Note: the PDK is modified. The flow below ran on ASAP7 with modified .lib files, in which the cells' delays, pin capacitances and power were randomly rescaled. The results are therefore not those of the original ASAP7. The other PDK files (.lef, .gds, wire RC) are unchanged.

File: config.mk
export PLATFORM = asap7
export DESIGN_NAME = uart_rx
export DESIGN_NICKNAME = d
export VERILOG_FILES = /design/src/rtl/uart_rx.sv
export SDC_FILE = /design/constraint.sdc
export NUM_CORES = 1
export LEC_CHECK = 0
export ABC_AREA = 1
export ABC_CLOCK_PERIOD_IN_PS = 200
export BUFFER_PORTS_ARGS = -buffer_cell BUFx2_ASAP7_75t_R
export CORE_MARGIN = 2
export CORE_UTILIZATION = 25
export CORNER = TC
export DETAILED_ROUTE_END_ITERATION = 12
export PLACE_DENSITY = 0.42
export SETUP_SLACK_MARGIN = 5.0
export SYNTH_ARGS = -nofsm -noshare
export SYNTH_HDL_FRONTEND = slang
export SYNTH_SLANG_ARGS = --single-unit
export TC_NLDM_LIB_FILES = /design/modified/asap7sc7p5t_AO_RVT_TT_nldm_211120.lib /design/modified/asap7sc7p5t_INVBUF_RVT_TT_nldm_220122.lib /design/modified/asap7sc7p5t_OA_RVT_TT_nldm_211120.lib /design/modified/asap7sc7p5t_SIMPLE_RVT_TT_nldm_211120.lib /design/modified/asap7sc7p5t_SEQ_RVT_TT_nldm_220123.lib
File: constraint.sdc
# times in ps, capacitances in fF
create_clock -name clk_i -period 200 [get_ports clk_i]
set_clock_uncertainty 15 [all_clocks]
set_input_delay 40 -clock clk_i [delete_from_list [all_inputs] [get_ports clk_i]]
set_output_delay 40 -clock clk_i [all_outputs]
set_load 2 [all_outputs]
File: src/rtl/uart_rx.sv
// UART receiver: 8N1-style frame (start low, WordSize data bits LSB first,
// one stop bit high, no parity). Oversamples the line with a baud counter,
// centres on each bit, and hands complete words to the consumer on a
// valid/ack handshake. Reception never stalls on the handshake; a word that
// completes while the previous one is still unaccepted is dropped.
module uart_rx #(
    parameter int unsigned ClkRate  = 100_000_000,
    parameter int unsigned BaudRate = 115200,
    parameter int unsigned WordSize = 8
) (
    input  logic                clk_i,
    input  logic                rst_ni,
    input  logic                uart_i,
    output logic [WordSize-1:0] data_o,
    output logic                data_valid_o,
    input  logic                data_ack_i,
    output logic                frame_error_o,
    output logic                overrun_o
);

    localparam int unsigned BaudDiv = ClkRate / BaudRate;
    localparam int unsigned HalfDiv = BaudDiv / 2;
    localparam int unsigned CntW    = $clog2(BaudDiv);
    localparam int unsigned IdxW    = (WordSize > 1) ? $clog2(WordSize) : 1;

    // Fewer than four clocks per bit leaves no room to centre the samples.
    if (BaudDiv < 4) begin : g_baud_check
        $error("uart_rx: ClkRate/BaudRate must be at least 4");
    end

    typedef enum logic [2:0] {
        S_IDLE,
        S_START,
        S_DATA,
        S_STOP,
        S_WAIT_HIGH
    } state_t;

    logic                r_sync1;
    logic                r_sync2;
    logic                w_rx_s;
    state_t              r_state;
    state_t              w_state_next;
    logic [CntW-1:0]     r_cnt;
    logic [IdxW-1:0]     r_idx;
    logic [WordSize-1:0] r_shift;
    logic                r_done;
    logic [WordSize-1:0] r_data;
    logic                r_valid;
    logic                r_frame_error;
    logic                r_overrun;

    logic                w_tick_half;
    logic                w_tick_full;
    logic                w_cnt_clear;
    logic                w_idx_clear;
    logic                w_idx_inc;
    logic                w_sample_bit;
    logic                w_done;
    logic                w_ferr;

    assign w_rx_s      = r_sync2;
    assign w_tick_half = (r_cnt == CntW'(HalfDiv - 1));
    assign w_tick_full = (r_cnt == CntW'(BaudDiv - 1));

    assign data_o        = r_data;
    assign data_valid_o  = r_valid;
    assign frame_error_o = r_frame_error;
    assign overrun_o     = r_overrun;

    // Two-flop synchroniser for the asynchronous line; resets to idle-high.
    // NOTE: clocked state always uses <= so every flop samples pre-edge values.
    always_ff @(posedge clk_i or negedge rst_ni) begin
        if (!rst_ni) begin
            r_sync1 <= 1'b1;
            r_sync2 <= 1'b1;
        end else begin
            r_sync1 <= uart_i;
            r_sync2 <= r_sync1;
        end
    end

    // Frame state register.
    always_ff @(posedge clk_i or negedge rst_ni) begin
        if (!rst_ni) begin
            r_state <= S_IDLE;
        end else begin
            r_state <= w_state_next;
        end
    end

    // Next-state and datapath control decoded from state and baud ticks.
    // NOTE: every output gets a default first so no path can infer a latch.
    always_comb begin
        w_state_next = r_state;
        w_cnt_clear  = 1'b0;
        w_idx_clear  = 1'b0;
        w_idx_inc    = 1'b0;
        w_sample_bit = 1'b0;
        w_done       = 1'b0;
        w_ferr       = 1'b0;
        unique case (r_state)
            S_IDLE: begin
                w_cnt_clear = 1'b1;
                if (!w_rx_s) begin
                    w_state_next = S_START;
                end
            end
            S_START: begin
                if (w_tick_half) begin
                    w_cnt_clear = 1'b1;
                    if (!w_rx_s) begin
                        w_idx_clear  = 1'b1;
                        w_state_next = S_DATA;
                    end else begin
                        w_state_next = S_IDLE;
                    end
                end
            end
            S_DATA: begin
                if (w_tick_full) begin
                    w_cnt_clear  = 1'b1;
                    w_sample_bit = 1'b1;
                    if (r_idx == IdxW'(WordSize - 1)) begin
                        w_state_next = S_STOP;
                    end else begin
                        w_idx_inc = 1'b1;
                    end
                end
            end
            S_STOP: begin
                if (w_tick_full) begin
                    w_cnt_clear = 1'b1;
                    if (w_rx_s) begin
                        w_done       = 1'b1;
                        w_state_next = S_IDLE;
                    end else begin
                        w_ferr       = 1'b1;
                        w_state_next = S_WAIT_HIGH;
                    end
                end
            end
            S_WAIT_HIGH: begin
                w_cnt_clear = 1'b1;
                if (w_rx_s) begin
                    w_state_next = S_IDLE;
                end
            end
            default: begin
                w_state_next = S_IDLE;
            end
        endcase
    end

    // Baud counter, bit index and LSB-first shift register.
    // NOTE: the shift register is a plain vector of flops, so it is reset
    // along with the counters; nothing here maps to a RAM.
    always_ff @(posedge clk_i or negedge rst_ni) begin
        if (!rst_ni) begin
            r_cnt         <= '0;
            r_idx         <= '0;
            r_shift       <= '0;
            r_done        <= 1'b0;
            r_frame_error <= 1'b0;
        end else begin
            r_cnt <= w_cnt_clear ? '0 : r_cnt + CntW'(1);
            if (w_idx_clear) begin
                r_idx <= '0;
            end else if (w_idx_inc) begin
                r_idx <= r_idx + IdxW'(1);
            end
            if (w_sample_bit) begin
                r_shift[r_idx] <= w_rx_s;
            end
            r_done        <= w_done;
            r_frame_error <= w_ferr;
        end
    end

    // Output handshake: load on completion unless the old word is still
    // pending and unacknowledged, in which case flag an overrun instead.
    always_ff @(posedge clk_i or negedge rst_ni) begin
        if (!rst_ni) begin
            r_data    <= '0;
            r_valid   <= 1'b0;
            r_overrun <= 1'b0;
        end else begin
            r_overrun <= 1'b0;
            if (r_done) begin
                if (!r_valid || data_ack_i) begin
                    r_data  <= r_shift;
                    r_valid <= 1'b1;
                end else begin
                    r_overrun <= 1'b1;
                end
            end else if (r_valid && data_ack_i) begin
                r_valid <= 1'b0;
            end
        end
    end

endmodule

File: asap7_excerpts/config.mk
# Some lines of asap7/config.mk
# The design's config.mk overrides what is set with ?=.
export DONT_USE_CELLS          = *x1p*_ASAP7* *xp*_ASAP7*
export DONT_USE_CELLS          += SDF* ICG*
export IO_PLACER_H             ?= M4
export IO_PLACER_V             ?= M5
export MIN_ROUTING_LAYER       ?= M2
export MIN_CLK_ROUTING_LAYER   ?= M4
export MAX_ROUTING_LAYER       ?= M7
File: asap7_excerpts/tech.lef
# Some lines of asap7/lef/asap7_tech_1x_201209.lef
LAYER M1
  TYPE ROUTING ;
  DIRECTION VERTICAL ;
  PITCH 0.036 ;
  WIDTH 0.018 ;
END M1
LAYER M2
  TYPE ROUTING ;
  DIRECTION HORIZONTAL ;
  WIDTH 0.018 ;
  PITCH 0.045 0.036 ;
END M2
LAYER M3
  TYPE ROUTING ;
  DIRECTION VERTICAL ;
  PITCH 0.036 ;
  WIDTH 0.018 ;
END M3
LAYER M4
  TYPE ROUTING ;
  DIRECTION HORIZONTAL ;
  PITCH 0.048 ;
  WIDTH 0.024 ;
END M4
LAYER M5
  TYPE ROUTING ;
  DIRECTION VERTICAL ;
  PITCH 0.048 ;
  WIDTH 0.024 ;
END M5
LAYER M6
  TYPE ROUTING ;
  DIRECTION HORIZONTAL ;
  PITCH 0.064 ;
  WIDTH 0.032 ;
END M6
LAYER M7
  TYPE ROUTING ;
  DIRECTION VERTICAL ;
  PITCH 0.064 ;
  WIDTH 0.032 ;
  TYPE ROUTING ;
  DIRECTION VERTICAL ;
END M7
# Some lines of asap7/lef/asap7sc7p5t_28_R_1x_220121a.lef
SITE asap7sc7p5t
  CLASS CORE ;
  SIZE 0.054 BY 0.270 ;
END asap7sc7p5t
File: asap7_excerpts/setRC.tcl
# Some lines of asap7/setRC.tcl
# kohm/um and fF/um, for estimates until the routed wires are extracted.
set_layer_rc -layer M2 -resistance 4.62311E-02 -capacitance 1.84542E-01
set_layer_rc -layer M3 -resistance 3.63251E-02 -capacitance 1.53955E-01
set_layer_rc -layer M4 -resistance 2.03083E-02 -capacitance 1.89434E-01
set_layer_rc -layer M5 -resistance 1.93005E-02 -capacitance 1.71593E-01
set_layer_rc -layer M6 -resistance 1.18619E-02 -capacitance 1.76146E-01
set_layer_rc -layer M7 -resistance 1.25311E-02 -capacitance 1.47030E-01
set_wire_rc -signal -resistance 3.23151E-02 -capacitance 1.73323E-01
set_wire_rc -clock -resistance 5.13971E-02 -capacitance 1.44549E-01
File: asap7_excerpts/modified/cells.lib
/* modified .lib (not the original values) */
/* An excerpt, not the whole library; the values are the modified ones that the flow read. It holds,
   for a selection of cell families, the type with the most instances after synthesis of the first
   run. It also covers part of the worst setup path after synthesis of the first run. Some of that
   path's arcs have their delay table, with only the index points near the path's slews and loads.
   Where several tables fit an arc's edges, the slowest sets its delay; tables that set no delay on
   this path are left out. The other tables are samples, cut to their first index points. All files
   have the units and conditions of the first. Everything else is left out. */
/* /design/modified/asap7sc7p5t_AO_RVT_TT_nldm_211120.lib (modified) */
library (asap7sc7p5t_AO_RVT_TT_nldm_211120) {
  delay_model : table_lookup;
  capacitive_load_unit (1,ff);
  leakage_power_unit : "1pW";
  time_unit : "1ps";
  voltage_unit : "1V";
  input_threshold_pct_fall : 50;
  input_threshold_pct_rise : 50;
  nom_voltage : 0.7;
  output_threshold_pct_fall : 50;
  output_threshold_pct_rise : 50;
  slew_lower_threshold_pct_fall : 10;
  slew_lower_threshold_pct_rise : 10;
  slew_upper_threshold_pct_fall : 90;
  slew_upper_threshold_pct_rise : 90;
  lu_table_template (delay_template_7x7_x1) {
    variable_1 : input_net_transition;
    variable_2 : total_output_net_capacitance;
  }
  cell (AOI21x1_ASAP7_75t_R) {
    area : 0.11664;
    leakage_power () {
      value : 67.2883;
    }
    pin (Y) {
      direction : output;
      function : "(!A1 * !B) + (!A2 * !B)";
      max_capacitance : 23.04;
      timing () {
        related_pin : "B";
        timing_sense : negative_unate;
        timing_type : combinational;
        when : "(A1 * !A2)";
        cell_rise (delay_template_7x7_x1) {
          index_1 ("10, 20");
          index_2 ("1.44, 2.88");
          values ( \
            "13.0832, 18.1665", \
            "15.9516, 20.9766" \
          );
        }
      }
    }
    pin (A1) {
      direction : input;
      capacitance : 1.33502;
    }
    pin (A2) {
      direction : input;
      capacitance : 1.15595;
    }
    pin (B) {
      direction : input;
      capacitance : 1.36124;
    }
  }
}
/* /design/modified/asap7sc7p5t_INVBUF_RVT_TT_nldm_220122.lib (modified) */
library (asap7sc7p5t_INVBUF_RVT_TT_nldm_211120) {
  lu_table_template (delay_template_7x7_x1) {
    variable_1 : input_net_transition;
    variable_2 : total_output_net_capacitance;
  }
  power_lut_template (power_template_7x7_x1) {
    variable_1 : input_transition_time;
    variable_2 : total_output_net_capacitance;
  }
  cell (BUFx6f_ASAP7_75t_R) {
    area : 0.1458;
    leakage_power () {
      value : 298.769;
    }
    pin (Y) {
      direction : output;
      function : "A";
      max_capacitance : 184.32;
      timing () {
        related_pin : "A";
        timing_sense : positive_unate;
        timing_type : combinational;
        cell_rise (delay_template_7x7_x1) {
          index_1 ("5, 10");
          index_2 ("2.88, 5.76, 11.52");
          values ( \
            "11.4573, 13.3461, 16.6631", \
            "12.8075, 14.6924, 18.0141" \
          );
        }
      }
    }
    pin (A) {
      direction : input;
      capacitance : 1.37127;
    }
  }
  cell (INVx1_ASAP7_75t_R) {
    area : 0.04374;
    leakage_power () {
      value : 29.1605;
    }
    pin (Y) {
      direction : output;
      function : "!A";
      max_capacitance : 46.08;
      timing () {
        related_pin : "A";
        timing_sense : negative_unate;
        timing_type : combinational;
        cell_fall (delay_template_7x7_x1) {
          index_1 ("5, 10, 20");
          index_2 ("0.72, 1.44, 2.88");
          values ( \
            "5.22451, 7.30471, 11.3779", \
            "6.71033, 8.83885, 12.908", \
            "8.79231, 11.6356, 16.0095" \
          );
        }
      }
      internal_power () {
        related_pin : "A";
        rise_power (power_template_7x7_x1) {
          index_1 ("5, 10");
          index_2 ("0.72, 1.44, 2.88");
          values ( \
            "0.119144, 0.122262, 0.124368", \
            "0.113912, 0.116853, 0.117754" \
          );
        }
      }
    }
    pin (A) {
      direction : input;
      capacitance : 0.681921;
    }
  }
  cell (INVx2_ASAP7_75t_R) {
    area : 0.05832;
    pin (Y) {
      direction : output;
      function : "!A";
      max_capacitance : 92.16;
      timing () {
        related_pin : "A";
        timing_sense : negative_unate;
        timing_type : combinational;
        cell_rise (delay_template_7x7_x1) {
          index_1 ("10, 20, 40");
          index_2 ("2.88, 5.76");
          values ( \
            "9.73304, 14.7385", \
            "12.8927, 18.079", \
            "17.4726, 24.1957" \
          );
        }
        cell_fall (delay_template_7x7_x1) {
          index_1 ("20, 40");
          index_2 ("2.88, 5.76");
          values ( \
            "11.2903, 15.7528", \
            "15.029, 21.0814" \
          );
        }
      }
    }
    pin (A) {
      direction : input;
      capacitance : 1.31209;
    }
  }
}
/* /design/modified/asap7sc7p5t_OA_RVT_TT_nldm_211120.lib (modified) */
library (asap7sc7p5t_OA_RVT_TT_nldm_211120) {
  lu_table_template (delay_template_7x7_x1) {
    variable_1 : input_net_transition;
    variable_2 : total_output_net_capacitance;
  }
  cell (OAI21x1_ASAP7_75t_R) {
    area : 0.11664;
    leakage_power () {
      value : 49.0297;
    }
    pin (Y) {
      direction : output;
      function : "(!A1 * !A2) + (!B)";
      max_capacitance : 46.08;
      timing () {
        related_pin : "A1";
        timing_sense : negative_unate;
        timing_type : combinational;
        cell_rise (delay_template_7x7_x1) {
          index_1 ("5, 10, 20");
          index_2 ("0.72, 1.44, 2.88");
          values ( \
            "9.09181, 11.5996, 16.5767", \
            "10.4268, 12.9598, 17.9683", \
            "13.1958, 15.8602, 20.8862" \
          );
        }
      }
    }
    pin (A1) {
      direction : input;
      capacitance : 1.44612;
    }
    pin (A2) {
      direction : input;
      capacitance : 1.23825;
    }
    pin (B) {
      direction : input;
      capacitance : 1.6259;
    }
  }
}
/* /design/modified/asap7sc7p5t_SIMPLE_RVT_TT_nldm_211120.lib (modified) */
library (asap7sc7p5t_SIMPLE_RVT_TT_nldm_211120) {
  lu_table_template (delay_template_7x7_x1) {
    variable_1 : input_net_transition;
    variable_2 : total_output_net_capacitance;
  }
  power_lut_template (power_template_7x7_x1) {
    variable_1 : input_transition_time;
    variable_2 : total_output_net_capacitance;
  }
  cell (AND3x1_ASAP7_75t_R) {
    area : 0.08748;
    leakage_power () {
      value : 45.342;
    }
    pin (Y) {
      direction : output;
      function : "(A * B * C)";
      max_capacitance : 46.08;
      timing () {
        related_pin : "C";
        timing_sense : positive_unate;
        timing_type : combinational;
        cell_fall (delay_template_7x7_x1) {
          index_1 ("5, 10, 20, 40");
          index_2 ("1.44, 2.88, 5.76");
          values ( \
            "11.6498, 14.8435, 20.9981", \
            "12.8383, 16.0413, 22.188", \
            "15.0642, 18.2747, 24.4374", \
            "18.7036, 21.9961, 28.1789" \
          );
        }
      }
    }
    pin (A) {
      direction : input;
      capacitance : 0.62514;
    }
    pin (B) {
      direction : input;
      capacitance : 0.586196;
    }
    pin (C) {
      direction : input;
      capacitance : 0.585427;
    }
  }
  cell (NAND2x2_ASAP7_75t_R) {
    area : 0.1458;
    leakage_power () {
      value : 131.379;
    }
    pin (Y) {
      direction : output;
      function : "(!A) + (!B)";
      max_capacitance : 92.16;
      timing () {
        related_pin : "A";
        timing_sense : negative_unate;
        timing_type : combinational;
        cell_rise (delay_template_7x7_x1) {
          index_1 ("5, 10");
          index_2 ("1.44, 2.88, 5.76");
          values ( \
            "9.48336, 12.2766, 17.5347", \
            "11.0414, 13.7965, 19.2188" \
          );
        }
      }
    }
    pin (A) {
      direction : input;
      capacitance : 2.22958;
    }
    pin (B) {
      direction : input;
      capacitance : 2.36584;
    }
  }
  cell (NOR2x1_ASAP7_75t_R) {
    area : 0.08748;
    leakage_power () {
      value : 42.6727;
    }
    pin (Y) {
      direction : output;
      function : "(!A * !B)";
      max_capacitance : 46.08;
      timing () {
        related_pin : "A";
        timing_sense : negative_unate;
        timing_type : combinational;
        cell_rise (delay_template_7x7_x1) {
          index_1 ("5, 10");
          index_2 ("0.72, 1.44");
          values ( \
            "6.64724, 8.65669", \
            "7.72415, 9.74946" \
          );
        }
      }
      internal_power () {
        related_pin : "B";
        rise_power (power_template_7x7_x1) {
          index_1 ("5, 10, 20");
          index_2 ("0.72, 1.44, 2.88");
          values ( \
            "0.257732, 0.262783, 0.266412", \
            "0.24956, 0.257333, 0.259489", \
            "0.24395, 0.248091, 0.252693" \
          );
        }
      }
    }
    pin (A) {
      direction : input;
      capacitance : 1.45197;
    }
    pin (B) {
      direction : input;
      capacitance : 1.47491;
    }
  }
  cell (OR3x1_ASAP7_75t_R) {
    area : 0.08748;
    leakage_power () {
      value : 42.4782;
    }
    pin (Y) {
      direction : output;
      function : "(A) + (B) + (C)";
      max_capacitance : 46.08;
      timing () {
        related_pin : "A";
        timing_sense : positive_unate;
        timing_type : combinational;
        cell_rise (delay_template_7x7_x1) {
          index_1 ("5, 10, 20");
          index_2 ("0.72, 1.44, 2.88");
          values ( \
            "8.38196, 10.3099, 13.9738", \
            "9.43765, 11.362, 15.0317", \
            "11.2489, 13.1779, 16.8516" \
          );
        }
      }
    }
    pin (A) {
      direction : input;
      capacitance : 0.899094;
    }
    pin (B) {
      direction : input;
      capacitance : 0.840654;
    }
    pin (C) {
      direction : input;
      capacitance : 0.841089;
    }
  }
  cell (TIEHIx1_ASAP7_75t_R) {
    area : 0.04374;
    leakage_power () {
      value : 0.57871;
    }
    pin (H) {
      direction : output;
      function : "1";
    }
  }
  cell (XOR2x2_ASAP7_75t_R) {
    area : 0.16038;
    leakage_power () {
      value : 141.184;
    }
    pin (Y) {
      direction : output;
      function : "(A * !B) + (!A * B)";
      max_capacitance : 92.16;
      timing () {
        related_pin : "A";
        timing_sense : positive_unate;
        timing_type : combinational;
        when : "!B";
        cell_rise (delay_template_7x7_x1) {
          index_1 ("5, 10");
          index_2 ("1.44, 2.88, 5.76");
          values ( \
            "17.47, 20.4328, 25.5106", \
            "18.3848, 21.3456, 26.4234" \
          );
        }
      }
    }
    pin (A) {
      direction : input;
      capacitance : 0.985296;
    }
    pin (B) {
      direction : input;
      capacitance : 1.04007;
    }
  }
}
/* /design/modified/asap7sc7p5t_SEQ_RVT_TT_nldm_220123.lib (modified) */
library (asap7sc7p5t_SEQ_RVT_TT_nldm_220123) {
  lu_table_template (delay_template_7x7) {
    variable_1 : input_net_transition;
    variable_2 : total_output_net_capacitance;
  }
  power_lut_template (passive_power_template_7x1) {
    variable_1 : input_transition_time;
  }
  cell (DFFASRHQNx1_ASAP7_75t_R) {
    area : 0.37908;
    leakage_power () {
      value : 103.88;
    }
    pin (QN) {
      direction : output;
      function : "IQN";
      max_capacitance : 46.08;
      timing () {
        related_pin : "CLK";
        timing_sense : non_unate;
        timing_type : rising_edge;
        cell_fall (delay_template_7x7) {
          index_1 ("5, 10");
          index_2 ("2.88, 5.76");
          values ( \
            "49.7399, 59.6775", \
            "51.0196, 60.9571" \
          );
        }
      }
    }
    pin (CLK) {
      direction : input;
      capacitance : 0.555479;
      internal_power () {
        when : "(!D * !RESETN * !SETN * !QN)";
        rise_power (passive_power_template_7x1) {
          index_1 ("5, 10, 20");
          values ( \
            "0.296386, 0.29316, 0.287743" \
          );
        }
      }
    }
    pin (D) {
      direction : input;
      capacitance : 0.674015;
    }
    pin (RESETN) {
      direction : input;
      capacitance : 0.887748;
    }
    pin (SETN) {
      direction : input;
      capacitance : 1.29534;
    }
    ff (IQN,IQNN) {
      clear : "!SETN";
      clocked_on : "CLK";
      next_state : "!D";
      preset : "!RESETN";
    }
  }
}
# results with the modified .lib
Yosys cells after proc, flatten, opt, wreduce, memory -nomap -nowiden --
Index checks and enable logic that the tools add are counted.
Word-level totals: register bits 38, bits of input ports 4, output and inout port bits 11, logic and storage cells 76
Operators by class: add/subtract/negate cells 2, magnitude comparators 2, equal/unequal tests 14, multiplexer cells 35, reduce and logical (&&, ||, !) cells 12
Operator list (number):
- $mux 3 | 9
- $mux 1 | 20
- $pmux 3 s5 | 1
- $ne 2x2->1 const B | 6
- $add 10x1->10 const B | 1
- $eq 10x10->1 const B | 1
- $eq 10x9->1 const B | 1
- $mux 10 | 1
- $bwmux 8 | 1
- $eq 3x2->1 const B | 2
- $eq 3x3->1 const B | 2
- $reduce_and 6->1 | 1
- $lt 3x4->1 const B | 1
- $reduce_and 2->1 | 2
- $reduce_bool 2->1 | 2
- $reduce_or 2->1 | 2
- $add 3x1->3 const B | 1
- $demux 1 s3 | 1
- $eq 3x1->1 const B | 1
- $ge 3x1->1 const B | 1
- $logic_not 3->1 | 1
- $pmux 1 s3 | 1
- $logic_and 1x1->1 | 2
- $mux 2 | 1
- 3 further kinds | 3

Logic depth before layout (Yosys ltp) --
Gate-level depths: netlist of the first run.
depth in word-level cells 6, mapped depth 7, mapped depth without buffers 7

Least setup slack after synthesis of the first run --
OpenSTA, ideal clock, no wires.
kind reg2reg, from register r_state[0], to register r_state[0], setup time 13.9 ps, data arrival time 153.8 ps, data required time 171.1 ps, setup slack 17.3 ps, cell stages (with the launch flop) 8, buffers on the path 0, clock period less this slack 182.7 ps, cells stage by stage DFFASRHQNx1 INVx2 AND3x1 INVx1 AOI21x1 INVx2 AND3x1 NOR2x1
Between the ends: longest elaborated chain between the ends 3, elaborated cells between the ends (all ways) 13, those cells by class eq/ne (10); mux (1); reduce/logical (2)
Ends and longest elaborated chain:
- start: declaration | line 42 | state_t r_state;
- start signal: assignment | line 88 | r_state <= w_state_next;
- $eq 3x2->1, or another cell as far along | line 102 | unique case (r_state)
- $ne 2x2->1 (no source line)
- $reduce_and 6->1 (no source line)
Parallel ways exist; a longest one is shown, timed or not. A chain may end at the register's enable or synchronous reset.

Worst setup path after layout of the first run --
from register r_state[1], to register r_shift[3]
Between the ends: longest elaborated chain between the ends 2
Ends and longest elaborated chain:
- $eq 3x2->1 | line 102
- $mux 1 | line 102
- end signal: indexed assignment | line 173 | r_shift[r_idx] <= w_rx_s;
- end: declaration | line 46 | logic [WordSize-1:0] r_shift;
Every way passes these cells.

The excerpt's cells in the synthesized netlist of the first run --
Instances and area:
- NOR2x1 | number 42, area of all instances 3.674 um^2
- DFFASRHQNx1 | number 38, area of all instances 14.405 um^2
- INVx1 | number 33, area of all instances 1.443 um^2
- AND3x1 | number 16, area of all instances 1.400 um^2
- AOI21x1 | number 11, area of all instances 1.283 um^2
- XOR2x2 | number 8, area of all instances 1.283 um^2
- OR3x1 | number 4, area of all instances 0.350 um^2
- BUFx6f | number 3, area of all instances 0.437 um^2
- NAND2x2 | number 3, area of all instances 0.437 um^2
- INVx2 | number 3, area of all instances 0.175 um^2
- OAI21x1 | number 1, area of all instances 0.117 um^2
- TIEHIx1 | number 1, area of all instances 0.044 um^2
- types not in the excerpt (16) | number 46, area of all instances 5.016 um^2
- all cells | number 209, area of all instances 30.064 um^2

Slew, load and delay along the worst setup path after synthesis of the first run --
OpenSTA, ideal clock, no wires.
Start of the path: kind reg2reg, clock arrival at the launching flip-flop 0.0 ps
Arcs:
- DFFASRHQNx1 | pins CLK -> QN, edge in and out rise -> fall, input slew 0.0 ps, fanout 5, load 4.86 fF, arc delay 55.3 ps, arrival at the output 55.3 ps
- INVx2 | pins A -> Y, edge in and out fall -> rise, input slew 37.6 ps, fanout 4, load 3.06 fF, arc delay 17.3 ps, arrival at the output 72.6 ps
- AND3x1 | pins A -> Y, edge in and out rise -> rise, input slew 19.9 ps, fanout 3, load 1.83 fF, arc delay 20.5 ps, arrival at the output 93.1 ps
- INVx1 | pins A -> Y, edge in and out rise -> fall, input slew 14.5 ps, fanout 1, load 1.36 fF, arc delay 9.8 ps, arrival at the output 102.9 ps
- AOI21x1 | pins B -> Y, edge in and out fall -> rise, input slew 11.1 ps, fanout 2, load 2.21 fF, arc delay 16.1 ps, arrival at the output 119.0 ps
- INVx2 | pins A -> Y, edge in and out rise -> fall, input slew 23.5 ps, fanout 4, load 3.82 fF, arc delay 13.5 ps, arrival at the output 132.5 ps
- AND3x1 | pins C -> Y, edge in and out fall -> fall, input slew 15.4 ps, fanout 1, load 1.45 fF, arc delay 14.1 ps, arrival at the output 146.6 ps
- NOR2x1 | pins A -> Y, edge in and out fall -> rise, input slew 8.5 ps, fanout 1, load 0.67 fF, arc delay 7.3 ps, arrival at the output 153.8 ps
End of the path: data arrival time 153.8 ps, data required time 171.1 ps, setup slack 17.3 ps

# results with the modified .lib
==> results.ini, run 1 <==
[run_status]
status = completed

[sta]
hold_viol = 0
setup_viol = 0
period_share = 0.946
max_clock_freq_mhz = 5290
timing.final.crit_period_ps = 189
slew_viol_final = 0
tightest_slew_ps = 59.2
rsz0062_at_grt = no
slew_headroom = 0.815
fin_setup_tns_ps = 0

[die]
core_area_sq_um = 118
rows = 40
ioPinCount = 15
die_h_um = 15.0
die_w_um = 15.0
die_area_sq_um = 224
initial_core_util = 0.255

[pwr]
ir_drop_mv = 3.98
powerDensity_mw_per_mm2 = 9040
p_leak_nw = 15.7

[clock_tree]
clock-sinks = 38
clk_pin_slew_ps = 21
cts_root_buf = BUFx4
insertion_delay_ps = 45
ctsResizeCount = 0
ctsLongestPathBuffers = 2
cts_tree = built
htreeDepth = 2
cts_buffers = 5

[yosys]
syn-cell-area_sq_um = 30.1
synthCells = 209
syn_avg_cell_area_sq_um = 0.144
ys_seq_elements = 38
synth_warnings = 1
yosysSeqAreaShare = 0.479
synthDistinctLibCells = 28

[worst_setup_path]
critPathMaxStageDelay_ps = 53
path_class = reg2reg
crit_top_cell = AND3x4
critPathLaunchType = flip-flop
cp.required_ps = 217
slowest_stage = DFFASRHQNx1
arrival_ps = 206
path_cells = INVx2 -> AND3x4 -> AND3x4 -> AND3x4 -> NOR2x1 -> NOR2x1
crit_path_end_kind = flip-flop
critPathMaxFanout = 6

[placement]
io_buffers = 14
place.gp.congestion = 0.525
placed_area_sq_um = 35.6
dpl.hpwl_um = 368
numPlacedInstances = 346

[final_layout]
nNetsFinal = 284
final_cells = 361
final_common_cell = NOR2x1
final_cell_mix = NOR2x1, DFFASRHQNx1, TIEHIx1
fillers = 562
fin_area_sq_um = 36.9
drive_gt1_frac = 0.274
syn_to_final_growth_pct = 22.7
n_antenna_cell = 0

[route]
dr_wl_m4_um = 20
drt-wirelength-per-cell_um = 1.34
vias = 1806
via_per_inst = 5.00
dr.pass1.iters = 2
routed_wl_um = 483
drtIter0Drc = 18
route.detailed.drc = 0
wl_m2_um = 215
m3WireLength_um = 234
highest_layer = M5
postRouteAntennaNets = 0

[global_route]
grt_pass1_wl_um = 806
grt_usage = 0.0275
grt_pass1_vias = 1679
grt.overflow.total = 0
grt_max_degree = 20

[run]
cap_viol_max_count = 0

[hold_path]
hp-class = in2async

flip-flops by register name, indices dropped and copies added, names as in the netlist:
register / flops
overrun_o: 1
r_done: 1
r_state: 3
r_sync1: 1
r_cnt: 10
frame_error_o: 1
r_idx: 3
data_o: 8
r_shift: 8
r_sync2: 1
data_valid_o: 1
layout make-up:
cell class	count	area, sq um	area share
Sequential cell	38	14.4	0.391
Timing Repair Buffer	32	2.70	0.0731
Tap cell	80	2.33	0.0632
Inverter	37	1.69	0.0458
Clock buffer	6	0.627	0.0170
Clock inverter	2	0.146	0.00395
Multi-Input combinational cell	128	13.3	0.361
Tie cell	38	1.66	0.0451
cell usage after synthesis, drive strengths merged:
cell type | n | area, sq um
XOR2 | 9 | 1.46
NAND2 | 5 | 0.612
INV | 37 | 1.69
NOR2 | 43 | 3.82
OA21 | 1 | 0.102
OR3 | 4 | 0.350
AOI21 | 11 | 1.28
AO21 | 11 | 0.962
AND3 | 21 | 2.32
TIEHI | 1 | 0.0437
BUF | 5 | 0.598
AND4 | 4 | 0.408
DFFASRHQN | 38 | 14.4
XNOR2 | 1 | 0.160
AND5 | 2 | 0.233
AND2 | 14 | 1.34
NOR3 | 1 | 0.160
OAI21 | 1 | 0.117
kinds of logic after synthesis:
kind of cell,count (synthesis),synth area share
AND/OR/NAND/NOR,94,0.307
buffers and inverters,42,0.0761
flip-flops,38,0.479
AO/OA/AOI/OAI,24,0.0820
XOR/XNOR,10,0.0538
other,1,0.00145
critical path: cells and delay by family, from the launching register on:
kind	cells	cell delay [ps]
buf+inv	1	21
simple gates	5	85
flops	1	53
what timing repair did:
| action | CTS | global route |
|---|---|---|
| hold buffers | 5 | 0 |
| setup buffers | 0 | 2 |
| endpoints found under the setup margin | 0 | 2 |
| hold endpoints to repair | 9 | 0 |
per-layer routing:
layer | track usage | up-vias
M5 | 0.0110 | 0
M6 | 0 | 0
M7 | 0 | -
M3 | 0.0537 | 41
M1 | - | 749
M4 | 0.00952 | 8
M2 | 0.0601 | 1008
metrics by stage:
step	hold WS, ps	power [mW]	worst slack, ps	util
floorplan	5.27	0.175	17.3	-
global placement	20.5	0.183	11.4	0.302
detailed placement	20.5	0.183	12.0	0.302
CTS	4.24	0.339	9.27	0.312
global route	3.48	0.347	4.86	0.313
finish	3.44	0.333	10.8	0.313
power by group:
part           switching [mW]  internal (mW)
sequential           0.000458          0.161
combinational          0.0142        0.00442
clock                  0.0899         0.0637
total                   0.105          0.229
final timing paths:
| path | endpoint | slack [ps] | cells after the start | startpoint |
|---|---|---|---|---|
| setup / recovery | r_shift[3] | 11 | 6 | r_state[1] |
| hold / removal | data_o[0] | 3 | 3 | rst_ni |
| setup reg to reg | r_shift[3] | 11 | 6 | r_state[1] |
| hold reg to reg | r_sync2 | 20 | 1 | r_sync1 |
| max in group asynchronous | r_sync2 | 136 | 3 | rst_ni |
| min in group clk_i | r_sync1 | 6 | 3 | uart_i |
Power figures use the tool's default switching activity.
==> run 2: changes to the inputs <==
- CORE_UTILIZATION: 25 -> 60
- PLACE_DENSITY: 0.42 -> 0.81
# results with the modified .lib
==> run 2 against run 1 <==
Against the previous run:
- cell count shrank 6.6%
- global-route usage grew 2.2 points
- combinational power is essentially flat
- critical path depth is the same
- register-to-register slack is essentially flat
- routed wire length shrank 2.7%
- worst hold slack gained 1.5 ps
- core utilization grew 45 points
- clock-buffer cell count shrank 1
- sequential share of layout area grew 0.61 points
- setup slack lost 0.83 ps
- critical path type unchanged
- critical endpoint is now r_state[1]
==> results.ini, run 2 (same netlist as run 1, synthesis figures left out) <==
[run_status]
status = completed

[route]
dr.pass1.iters = 4  ; +2
drtIter0Drc = 32  ; +14
vias = 1910  ; +5.8%
routed_wl_um = 470  ; -2.7%
route.detailed.drc = 0  ; unchanged
postRouteAntennaNets = 0  ; unchanged
drt-wirelength-per-cell_um = 1.39  ; +4.2%
via_per_inst = 5.67  ; +13%

[sta]
max_clock_freq_mhz = 5260  ; -0.44%
setup_viol = 0  ; unchanged
hold_ws_ps = 4.99  ; +1.55 ps
rsz0062_at_grt = no
setup_slack_ps = 9.97  ; -0.829 ps
hold_viol = 0  ; unchanged
timing.final.crit_period_ps = 190  ; +0.829 ps
slew_viol_final = 0  ; unchanged
tightest_slew_ps = 56.5  ; -2.72 ps
slew_headroom = 0.823  ; +0.00850
period_share = 0.950  ; +0.00414
fin_setup_tns_ps = 0  ; unchanged

[die]
ioPinCount = 15  ; unchanged
die_h_um = 11.1  ; -26%
die_w_um = 11.1  ; -26%
initial_core_util = 0.634  ; +0.379
die_area_sq_um = 123  ; -45%
core_area_sq_um = 47.4  ; -60%
rows = 25  ; -38%

[clock_tree]
cts_root_buf = BUFx2
cts_tree = built
cts_buffers = 5  ; unchanged
htreeDepth = 2  ; unchanged
clock-sinks = 38  ; unchanged
ctsLongestPathBuffers = 2  ; unchanged
clk_pin_slew_ps = 34  ; +12 ps
insertion_delay_ps = 44  ; about the same
ctsResizeCount = 0  ; unchanged

[global_route]
grt_pass1_wl_um = 806  ; unchanged
grt_usage = 0.0494  ; +0.0219
grt.overflow.total = 0  ; unchanged
grt_max_degree = 26  ; +30%
grt_pass1_vias = 1810  ; +7.8%

[pwr]
p_int_uw = 198  ; -13%
powerDensity_mw_per_mm2 = 8310  ; -8.0%
ir_drop_mv = 2.40  ; -40%
sw_frac_of_total = 0.342  ; +0.0286
pwr-share-seq = 0.530  ; +0.047
clkPwrFrac = 0.407  ; -0.054
power_switching_uw = 103  ; -1.2%
power.total_uw = 302  ; -9.5%
combPwrFrac = 0.063  ; +0.007
p_leak_nw = 16.3  ; +3.4%

[worst_setup_path]
critPathLaunchType = flip-flop
critPathMaxFanout = 7  ; +1
crit_path_end_kind = flip-flop
cp.required_ps = 220  ; +3 ps
arrival_ps = 210  ; +3 ps
path_class = reg2reg

[final_layout]
largest_register_ffs = 10  ; unchanged
n_antenna_cell = 0  ; unchanged
fin_area_sq_um = 36.3  ; -1.5%
nNetsFinal = 290  ; +2.1%
post-route-util = 0.766  ; +0.453
syn_to_final_growth_pct = 20.8
final_cell_mix = NOR2x1, DFFASRHQNx1, TIEHIx1
fillers = 251  ; -55%
final_common_cell = NOR2x1
seq_area_sq_um = 14.4  ; unchanged
largest_register = r_cnt
drive_gt1_frac = 0.289  ; +0.0152
final_cells = 337  ; -6.6%
multiInputGateArea_sq_um = 13.3  ; unchanged

[placement]
io_buffers = 14  ; unchanged
dpl.hpwl_um = 347  ; -5.8%
place.gp.congestion = 0.517  ; -1.4%
pre_cts_ws_ps = 8.70  ; -3.27 ps
placed_area_sq_um = 34.4  ; -3.2%
numPlacedInstances = 313  ; -9.5%

[hold_path]
hp-class = in2reg

[run]
cap_viol_max_count = 0  ; unchanged

## run 2: final timing paths
path	start	to	slack [ps]	cells after the start
max	r_state[2]	r_state[1]	10	6
min	uart_i	r_sync1	5	3
max reg2reg	r_state[2]	r_state[1]	10	6
min reg2reg	r_sync1	r_sync2	19	1
max in group asynchronous	rst_ni	r_cnt[9]	111	5
min in group asynchronous	rst_ni	r_sync1	12	4
## run 2: layer usage
layer | wire (um) | global-route usage
M3 | 236 | 0.0973
M4 | 39 | 0.0157
M5 | 10 | 0.0144
M7 | 0 | 0
M2 | 184 | 0.113
M6 | 0 | 0
## run 2: what timing repair did
action,4_1_cts,5_1_grt
setup buffers,0,9
endpoints found under the setup margin,0,8
hold endpoints to repair,15,0
hold buffers,7,0
## run 2: cell type report
| cell class | instances | share of cell area |
|---|---|---|
| Clock buffer | 5 | 0.0100 |
| Tie cell | 38 | 0.0458 |
| Inverter | 37 | 0.0466 |
| Sequential cell | 38 | 0.397 |
| Clock inverter | 3 | 0.00602 |
| Multi-Input combinational cell | 128 | 0.367 |
| Tap cell | 50 | 0.0401 |
| Timing Repair Buffer | 38 | 0.0879 |
## run 2: worst max-delay path, stage by stage, from the launching register on
cell         delay (ps)
DFFASRHQNx1          69
XOR2x1               29
NAND2x2              14
NAND2x2              17
NOR2x2               13
AND3x1               14
NOR2x1                8
## run 2: power groups by stage
stage                     sequential (mW)  clock [mW]  combinational, mW
after global placement              0.166           0             0.0162
after global routing                0.160       0.131             0.0205
after detailed placement            0.166           0             0.0163
after CTS                           0.160       0.124             0.0189
final                               0.160       0.123             0.0190
after floorplan                     0.166           0            0.00863
